File: config.mk
export PLATFORM = ihp-sg13g2
export DESIGN_NAME = fpu_pipe_core
export DESIGN_NICKNAME = d
export VERILOG_FILES = /design/src/rtl/fpu_pipe_core.sv
export SDC_FILE = /design/constraint.sdc
export NUM_CORES = 2
export LEC_CHECK = 0
export ABC_AREA = 1
export BUFFER_PORTS_ARGS = -buffer_cell sg13g2_buf_2
export CAP_MARGIN = 25
export CORE_ASPECT_RATIO = 1.75
export CORE_MARGIN = 25
export CORE_UTILIZATION = 44
export DETAILED_ROUTE_END_ITERATION = 8
export PLACE_DENSITY = 0.66
export SETUP_SLACK_MARGIN = 0.5
export SLEW_MARGIN = 20
export SYNTH_ARGS = -nofsm -noshare
export SYNTH_HDL_FRONTEND = slang
export SYNTH_SLANG_ARGS = --single-unit
File: constraint.sdc
create_clock -name clock -period 4.9 [get_ports clock]
set_clock_uncertainty 0.05 [all_clocks]
set_input_delay 0.735 -clock clock [delete_from_list [all_inputs] [get_ports clock]]
set_output_delay 0.735 -clock clock [all_outputs]
set_load 0.03 [all_outputs]
File: src/rtl/fpu_pipe_core.sv
// fpu_pipe_core: multi-cycle IEEE-754 add/sub/mul with rdy/ack handshakes, RNE rounding and flags.
// Define FPU_SUBNORMAL_EN for gradual underflow; without it, subnormal inputs and tiny results flush to zero.
`default_nettype none

module fpu_pipe_core #(
   parameter int bitness = 32
) (
   input  logic               clock,
   input  logic               reset,
   input  logic               input_rdy,
   output logic               input_ack,
   output logic               output_rdy,
   input  logic               output_ack,
   input  logic [bitness-1:0] data_a,
   input  logic [bitness-1:0] data_b,
   input  logic [3:0]         command,
   output logic [bitness-1:0] result,
   output logic [3:0]         flags
);

   localparam int EXP_W  = (bitness == 16) ? 5  : (bitness == 32) ? 8  : (bitness == 64) ? 11 : 15;
   localparam int MANT_W = (bitness == 16) ? 10 : (bitness == 32) ? 23 : (bitness == 64) ? 52 : 112;
   localparam int F_W    = MANT_W + 4;
   localparam int XW     = EXP_W + 2;
   localparam int BIAS   = (1 << (EXP_W - 1)) - 1;
   localparam logic signed [XW-1:0] BIAS_S = XW'(BIAS);
   localparam logic signed [XW-1:0] EMAX_S = XW'((1 << EXP_W) - 1);
   localparam logic signed [XW-1:0] ONE_S  = XW'(1);
   localparam logic [XW-1:0]        DMAX   = XW'(MANT_W + 3);
   localparam logic [bitness-1:0]   QNAN   = {1'b0, {EXP_W{1'b1}}, 1'b1, {(MANT_W-1){1'b0}}};

   if (!(bitness == 16 || bitness == 32 || bitness == 64 || bitness == 128)) begin : g_bad_bitness
      $error("fpu_pipe_core: bitness must be 16, 32, 64 or 128");
   end

   typedef enum logic [3:0] {
      GET_INPUT, UNPACK, SPECIAL, ALIGN, OP, NORMALIZE, ROUND, PACK, PUT_RESULT
   } state_t;

   state_t state;

   logic [bitness-1:0]   a_r, b_r;
   logic [3:0]           cmd_r;
   logic                 sa, sb, inf_a, inf_b, nan_a, nan_b, snan_a, snan_b, zero_a, zero_b;
   logic signed [XW-1:0] ea, eb, exp_r;
   logic [MANT_W:0]      ma, mb, mant_r;
   logic [F_W-1:0]       big_f, small_f, norm_r;
   logic [F_W:0]         sum_r;
   logic                 sign_big, sign_small, sign_r, zero_r, tiny_r, inexact_r;

   function automatic logic signed [XW-1:0] eff_exp(input logic [EXP_W-1:0] ex);
`ifdef FPU_SUBNORMAL_EN
      return (ex == '0) ? ONE_S : {2'b00, ex};
`else
      return {2'b00, ex};
`endif
   endfunction

   function automatic logic [MANT_W:0] eff_man(input logic [EXP_W-1:0] ex, input logic [MANT_W-1:0] fr);
`ifdef FPU_SUBNORMAL_EN
      return {ex != '0, fr};
`else
      return (ex != '0) ? {1'b1, fr} : '0;
`endif
   endfunction

   function automatic logic is_zero(input logic [EXP_W-1:0] ex, input logic [MANT_W-1:0] fr);
`ifdef FPU_SUBNORMAL_EN
      return (ex == '0) && (fr == '0);
`else
      return (ex == '0) && (fr == fr);
`endif
   endfunction

   function automatic logic signed [XW-1:0] lzc(input logic [F_W-1:0] v);
      logic signed [XW-1:0] n;
      logic                 found;
      n     = XW'(F_W);
      found = 1'b0;
      for (int i = F_W - 1; i >= 0; i--) begin
         if (!found && v[i]) begin
            n     = XW'(F_W - 1 - i);
            found = 1'b1;
         end
      end
      return n;
   endfunction

   // Special-case detection, in priority order
   logic               sp_hit, sp_inv, is_mul;
   logic [bitness-1:0] sp_res;
   always_comb begin
      is_mul = (cmd_r == 4'd2);
      sp_hit = 1'b1;
      sp_inv = 1'b0;
      sp_res = QNAN;
      if (cmd_r > 4'd2) begin
         sp_inv = 1'b1;
      end else if (nan_a || nan_b) begin
         sp_inv = snan_a || snan_b;
      end else if (!is_mul && inf_a && inf_b && (sa != sb)) begin
         sp_inv = 1'b1;
      end else if (is_mul && ((inf_a && zero_b) || (inf_b && zero_a))) begin
         sp_inv = 1'b1;
      end else if (inf_a || inf_b) begin
         sp_res = {(is_mul ? (sa ^ sb) : (inf_a ? sa : sb)), {EXP_W{1'b1}}, {MANT_W{1'b0}}};
      end else if (is_mul && (zero_a || zero_b)) begin
         sp_res = {sa ^ sb, {(bitness-1){1'b0}}};
      end else begin
         sp_hit = 1'b0;
      end
   end

   logic                 al_swap;
   logic signed [XW-1:0] al_exp;
   logic [XW-1:0]        al_diff;
   logic [MANT_W:0]      al_small_m;
   logic [F_W-1:0]       al_big, al_small, al_ext, al_lost;
   always_comb begin
      al_swap    = (eb > ea);
      al_exp     = al_swap ? eb : ea;
      al_diff    = al_swap ? (eb - ea) : (ea - eb);
      al_small_m = al_swap ? ma : mb;
      al_big     = {(al_swap ? mb : ma), 3'b000};
      al_ext     = {al_small_m, 3'b000};
      al_lost    = al_ext & ~({F_W{1'b1}} << al_diff);
      if (al_diff >= DMAX)
         al_small = {{(F_W-1){1'b0}}, |al_small_m};
      else
         al_small = (al_ext >> al_diff) | {{(F_W-1){1'b0}}, |al_lost};
   end

   logic [2*MANT_W+1:0]  op_prod;
   logic [F_W:0]         op_sum;
   logic signed [XW-1:0] op_exp;
   logic                 op_sign, op_zero, op_eff_sub;
   always_comb begin
      op_prod    = ma * mb;
      op_sum     = '0;
      op_exp     = exp_r;
      op_sign    = sign_big;
      op_zero    = 1'b0;
      op_eff_sub = sign_big ^ sign_small;
      if (cmd_r == 4'd2) begin
         op_sum  = {op_prod[2*MANT_W+1:MANT_W-2], |op_prod[MANT_W-3:0]};
         op_exp  = ea + eb - BIAS_S;
         op_sign = sa ^ sb;
      end else begin
         if (!op_eff_sub) begin
            op_sum = {1'b0, big_f} + {1'b0, small_f};
         end else if (big_f >= small_f) begin
            op_sum = {1'b0, big_f} - {1'b0, small_f};
         end else begin
            op_sum  = {1'b0, small_f} - {1'b0, big_f};
            op_sign = sign_small;
         end
         op_zero = (op_sum == '0);
         // An exact cancellation is +0; only (-0)+(-0) keeps the minus sign
         if (op_zero && op_eff_sub)
            op_sign = 1'b0;
      end
   end

   logic signed [XW-1:0] nm_exp, nm_lz;
   logic [F_W-1:0]       nm_val;
   logic                 nm_tiny;
`ifdef FPU_SUBNORMAL_EN
   logic [XW-1:0]        dn_sh;
   logic [F_W-1:0]       dn_lost;
`endif
   always_comb begin
      nm_lz  = '0;
      nm_val = '0;
      nm_exp = exp_r;
      if (sum_r[F_W]) begin
         nm_val = sum_r[F_W:1] | {{(F_W-1){1'b0}}, sum_r[0]};
         nm_exp = exp_r + ONE_S;
      end else begin
         nm_lz  = lzc(sum_r[F_W-1:0]);
         nm_val = sum_r[F_W-1:0] << nm_lz;
         nm_exp = exp_r - nm_lz;
      end
      nm_tiny = (nm_exp < ONE_S);
`ifdef FPU_SUBNORMAL_EN
      dn_sh   = ONE_S - nm_exp;
      dn_lost = nm_val & ~({F_W{1'b1}} << dn_sh);
      if (nm_tiny) begin
         if (dn_sh >= XW'(F_W))
            nm_val = {{(F_W-1){1'b0}}, |nm_val};
         else
            nm_val = (nm_val >> dn_sh) | {{(F_W-1){1'b0}}, |dn_lost};
         nm_exp = ONE_S;
      end
`endif
   end

   logic                 rd_up, rd_inexact;
   logic [MANT_W+1:0]    rd_sum;
   logic [MANT_W:0]      rd_mant;
   logic signed [XW-1:0] rd_exp;
   always_comb begin
      rd_up      = norm_r[2] & (norm_r[1] | norm_r[0] | norm_r[3]);
      rd_sum     = {1'b0, norm_r[F_W-1:3]} + {{(MANT_W+1){1'b0}}, rd_up};
      rd_inexact = |norm_r[2:0];
      if (rd_sum[MANT_W+1]) begin
         rd_mant = rd_sum[MANT_W+1:1];
         rd_exp  = exp_r + ONE_S;
      end else begin
         rd_mant = rd_sum[MANT_W:0];
         rd_exp  = exp_r;
      end
   end

   logic [bitness-1:0] pk_res;
   logic [3:0]         pk_flags;
   always_comb begin
      if (zero_r) begin
         pk_res   = {sign_r, {(bitness-1){1'b0}}};
         pk_flags = 4'b0000;
      end else if (exp_r >= EMAX_S) begin
         pk_res   = {sign_r, {EXP_W{1'b1}}, {MANT_W{1'b0}}};
         pk_flags = 4'b0101;
      end else if (exp_r <= 0) begin
         pk_res   = {sign_r, {(bitness-1){1'b0}}};
         pk_flags = 4'b0011;
      end else begin
         // A clear hidden bit marks a subnormal, whose exponent field is 0
         pk_res   = {sign_r, exp_r[EXP_W-1:0] & {EXP_W{mant_r[MANT_W]}}, mant_r[MANT_W-1:0]};
         pk_flags = {2'b00, tiny_r & inexact_r, inexact_r};
      end
   end

   always_ff @(posedge clock) begin
      if (!reset) begin
         state      <= GET_INPUT;
         input_ack  <= 1'b0;
         output_rdy <= 1'b0;
         result     <= '0;
         flags      <= '0;
      end else begin
         input_ack <= 1'b0;
         case (state)
            GET_INPUT: if (input_rdy) begin
               a_r       <= data_a;
               b_r       <= data_b;
               cmd_r     <= command;
               input_ack <= 1'b1;
               flags     <= '0;
               state     <= UNPACK;
            end
            UNPACK: begin
               sa     <= a_r[bitness-1];
               sb     <= b_r[bitness-1] ^ (cmd_r == 4'd1);
               ea     <= eff_exp(a_r[bitness-2:MANT_W]);
               eb     <= eff_exp(b_r[bitness-2:MANT_W]);
               ma     <= eff_man(a_r[bitness-2:MANT_W], a_r[MANT_W-1:0]);
               mb     <= eff_man(b_r[bitness-2:MANT_W], b_r[MANT_W-1:0]);
               zero_a <= is_zero(a_r[bitness-2:MANT_W], a_r[MANT_W-1:0]);
               zero_b <= is_zero(b_r[bitness-2:MANT_W], b_r[MANT_W-1:0]);
               inf_a  <= (&a_r[bitness-2:MANT_W]) && (a_r[MANT_W-1:0] == '0);
               inf_b  <= (&b_r[bitness-2:MANT_W]) && (b_r[MANT_W-1:0] == '0);
               nan_a  <= (&a_r[bitness-2:MANT_W]) && (a_r[MANT_W-1:0] != '0);
               nan_b  <= (&b_r[bitness-2:MANT_W]) && (b_r[MANT_W-1:0] != '0);
               snan_a <= (&a_r[bitness-2:MANT_W]) && (a_r[MANT_W-1:0] != '0) && !a_r[MANT_W-1];
               snan_b <= (&b_r[bitness-2:MANT_W]) && (b_r[MANT_W-1:0] != '0) && !b_r[MANT_W-1];
               state  <= SPECIAL;
            end
            SPECIAL: if (sp_hit) begin
               result     <= sp_res;
               flags      <= {sp_inv, 3'b000};
               output_rdy <= 1'b1;
               state      <= PUT_RESULT;
            end else begin
               state <= ALIGN;
            end
            ALIGN: begin
               if (cmd_r != 4'd2) begin
                  big_f      <= al_big;
                  small_f    <= al_small;
                  exp_r      <= al_exp;
                  sign_big   <= al_swap ? sb : sa;
                  sign_small <= al_swap ? sa : sb;
               end
               state <= OP;
            end
            OP: begin
               sum_r  <= op_sum;
               exp_r  <= op_exp;
               sign_r <= op_sign;
               zero_r <= op_zero;
               state  <= NORMALIZE;
            end
            NORMALIZE: begin
               norm_r <= nm_val;
               exp_r  <= nm_exp;
               tiny_r <= nm_tiny;
               state  <= ROUND;
            end
            ROUND: begin
               mant_r    <= rd_mant;
               exp_r     <= rd_exp;
               inexact_r <= rd_inexact;
               state     <= PACK;
            end
            PACK: begin
               result     <= pk_res;
               flags      <= pk_flags;
               output_rdy <= 1'b1;
               state      <= PUT_RESULT;
            end
            PUT_RESULT: if (output_ack) begin
               output_rdy <= 1'b0;
               state      <= GET_INPUT;
            end
            default: state <= GET_INPUT;
         endcase
      end
   end

endmodule

`default_nettype wire

==> summary.txt <==
Outcome: finished, final reports clean
Die Wd: 371.4 µm
Hold Path Sink: mant_r[0]$_DFFE_PP_
Gp weighted congestion: 0.5732
CTS tree: done
H-tree levels: 3
Mux cell area share after synthesis: 0.8895%
Rel. slew slack: 69.81%
Startpoint type of the worst setup path: flip-flop
First-pass GRT wire length: 288,800 µm
Setup WS pre-CTS: 0.2013 ns
Initial Util: 44.35%
Final Util: 47.90%
Final worst slack: 0.4929 ns
Final Cycle Share: 89.94%
Most area-consuming cells after synthesis: dfrbpq_1 20%, nand2_1 12%, xor2_1 9.7%
Largest net degree at the start of global routing: 9
Final Instance Area: 85,920 µm²
Number of global-route vias before repair: 41,710
WL per Instance: 24.78 µm
Synthesis-to-finish area growth: 7.991%
Initial DRT Pass Iterations: 5
Complex-gate fraction of the synthesized area: 17.36%
GRT Metal2 Usage: 29.40%
Number of max-cap violations: 0
Post-synth cell types: 38
Via count: 46,310
Placed wire-length estimate: 166,400 µm
Drt via density: 5.921
Fin crit period: 4.407 ns
Metal4 track demand over resource: 1.772%
Fmax: 0.2269 GHz
Worst flop-to-flop path startpoint: mb[7]$_SDFFCE_PN0P_
Inserted Clock Buffers: 51
Most used routing layer: Metal2
Number of I/O pins: 110
Simple-gate area share of the yosys netlist: 29.86%
Clk sinks: 330
Cell count after synthesis: 7,136
Tap Count: 0
Cells on worst reg2reg path: 36
GRT Metal3 Usage: 13.45%
Die Height: 612.5 µm
Final Slew Violations: 0
Seq cells post-synth: 330
Post-synth top area share: 20.32%
Slew of the pin with the lowest slew margin: 0.7569 ns
Antenna violations before repair: 0
Crit. End Element: flip-flop
Max-fanout violation count: 0
Hold path depth: 2
Core area: 179,400 µm²
Worst skew pair latency: 0.30 ns
Top cell by count, worst path: buf_1
Detailed-route DRC error count: 0
Ratio of cells with drive above 1 in the final layout: 8.003%
Max FO, Critical Path: 8
Final Hold Viols: 0
XOR/XNOR share of the synthesized area: 18.88%
I/O Buffers: 109
Reg2Reg Capture Point: sum_r[2]$_DFFE_PP_
Ant. Diodes: 0
RSZ-0062 raised after global routing: true
Mapped Avg Cell Area: 11.15 µm²
Die area: 227,500 µm²
Nets: 7,889
Crit Path Category: flip-flop to flip-flop
Root Driver: buf_16
Worst hold start: mant_r[0]$_DFFE_PP_
HP Class: flip-flop to flip-flop
Syn. warnings: 1
Area of the mapped netlist: 79,560 µm²
Site Rows: 148
Setup Viol. Count Final: 0
Sequential area share after synthesis: 20.32%
Largest family of logic cells by synthesized area: simple AND/OR/NAND/NOR gates
All-Layer GR Usage: 10.73%
Cell taking the most area after synthesis: dfrbpq_1
R2R Setup Slk: 0.49 ns
CTS max path bufs: 3
Critical Path AT: 4.51 ns
Setup TNS Final: 0 ns
CP max stage delay: 0.23 ns
Post-route ant nets: 0
Placed cell area: 81,030 µm²
Worst EP required: 5.00 ns
DRT Wirelength: 193,800 µm
1st-iter DRT viols: 3,432
Critical-path top delay cell: nand3_1
GRT overflow: 0
Clk pin slew, worst setup/hold paths: 0.03 ns
-- flip-flops by register name, summed over array words and instances, names as in the netlist, 4 cells and up --
name / cells
a_r: 32
b_r: 32
result: 32
sum_r: 28
norm_r: 27
small_f: 27
big_f: 24
ma: 24
mant_r: 24
mb: 24
exp_r: 10
ea: 8
eb: 8
cmd_r: 4
flags: 4
state: 4
-- cells in the mapped netlist, drive strengths merged --
master,count
nand2,1457
inv,953
nor2,704
a21oi,622
o21ai,585
xor2,534
xnor2,501
buf,376
dfrbpq,330
nand3,258
nand2b,179
nor2b,128
and2,114
a21o,108
a22oi,94
nor3,42
mux2,39
nor4,31
a221oi,27
nand4,24
or2,14
and3,7
nand3b,7
dlygate4sd2,1
tiehi,1
-- worst max-delay path by stage --
stage               cells after the start                    to                  from
global route                           46   sum_r[25]$_DFFE_PP_   ma[8]$_SDFFCE_PN0P_
detailed placement                     45  zero_r$_SDFFCE_PP0P_    big_f[4]$_DFFE_PP_
finish                                 36    sum_r[2]$_DFFE_PP_   mb[7]$_SDFFCE_PN0P_
CTS                                    31   sum_r[20]$_DFFE_PP_  ma[11]$_SDFFCE_PN0P_
global placement                       45  zero_r$_SDFFCE_PP0P_    big_f[4]$_DFFE_PP_
floorplan                              40   sum_r[27]$_DFFE_PP_   ma[1]$_SDFFCE_PN0P_
-- placed cells by master (no fill, tap or decap), types with 34 or more instances in the layout --
| cell | count |
|---|---|
| buf_2 | 187 |
| a22oi_1 | 94 |
| tiehi | 330 |
| nor2b_1 | 119 |
| dfrbpq_1 | 296 |
| mux2_1 | 39 |
| nand3_1 | 258 |
| xnor2_1 | 501 |
| dfrbpq_2 | 34 |
| nor2_1 | 672 |
| nand2_2 | 172 |
| xor2_1 | 534 |
| a21o_1 | 108 |
| buf_16 | 58 |
| inv_1 | 916 |
| o21ai_1 | 585 |
| nand2_1 | 1285 |
| buf_1 | 443 |
| nor3_1 | 37 |
| and2_1 | 112 |
| nand2b_1 | 167 |
| a21oi_1 | 595 |
-- final cells by class --
type / count / area [µm²]
tie cells: 330 / 2395
flip-flops and latches: 330 / 16230
clock buffers: 58 / 2631
inverters: 953 / 5273
multi-input cells: 5475 / 53660
repair buffers: 676 / 5734
fillers: 11530 / 93460
-- critical path, delay by kind of cell, from the launching register on --
family | cells | cell delay, ns
xor+xnor | 11 | 1.77
buf+inv | 15 | 1.19
simple gates | 8 | 0.81
flops | 1 | 0.22
compound gates | 2 | 0.21
-- metal layers --
layer   wire, µm  share of wire, %
Metal5        61             0.031
Metal4     21640                11
Metal3     67150                35
Metal2    104900                54
-- logic make-up (layout without fill, tap and decap cells) --
kind of cell,after synthesis,after routing
and+or+nand+nor,2965,2965
xor gates and xnor gates,1035,1035
other,1,330
DFF,330,330
muxes,39,39
AOI/OAI and AO/OA,1436,1436
buffers and inverters,1330,1687
-- through the flow --
step	cells	hold slack, ns
CTS	7693	0.2412
floorplan	7465	0.2179
global route	7822	0.2574
finish	7822	0.2390
detailed placement	7586	0.2325
global placement	7586	0.2270
-- repair_timing --
item | in CTS | in global routing
hold buffers | 0 | 0
resized for setup | 61 | 192
pin swaps | 38 | 170
setup buffers | 49 | 129
endpoints found under the setup margin | 19 | 45
cloned | 0 | 0
Power is not shown: default switching activity piles up to over one toggle a cycle in this logic, so the estimate is an artifact.
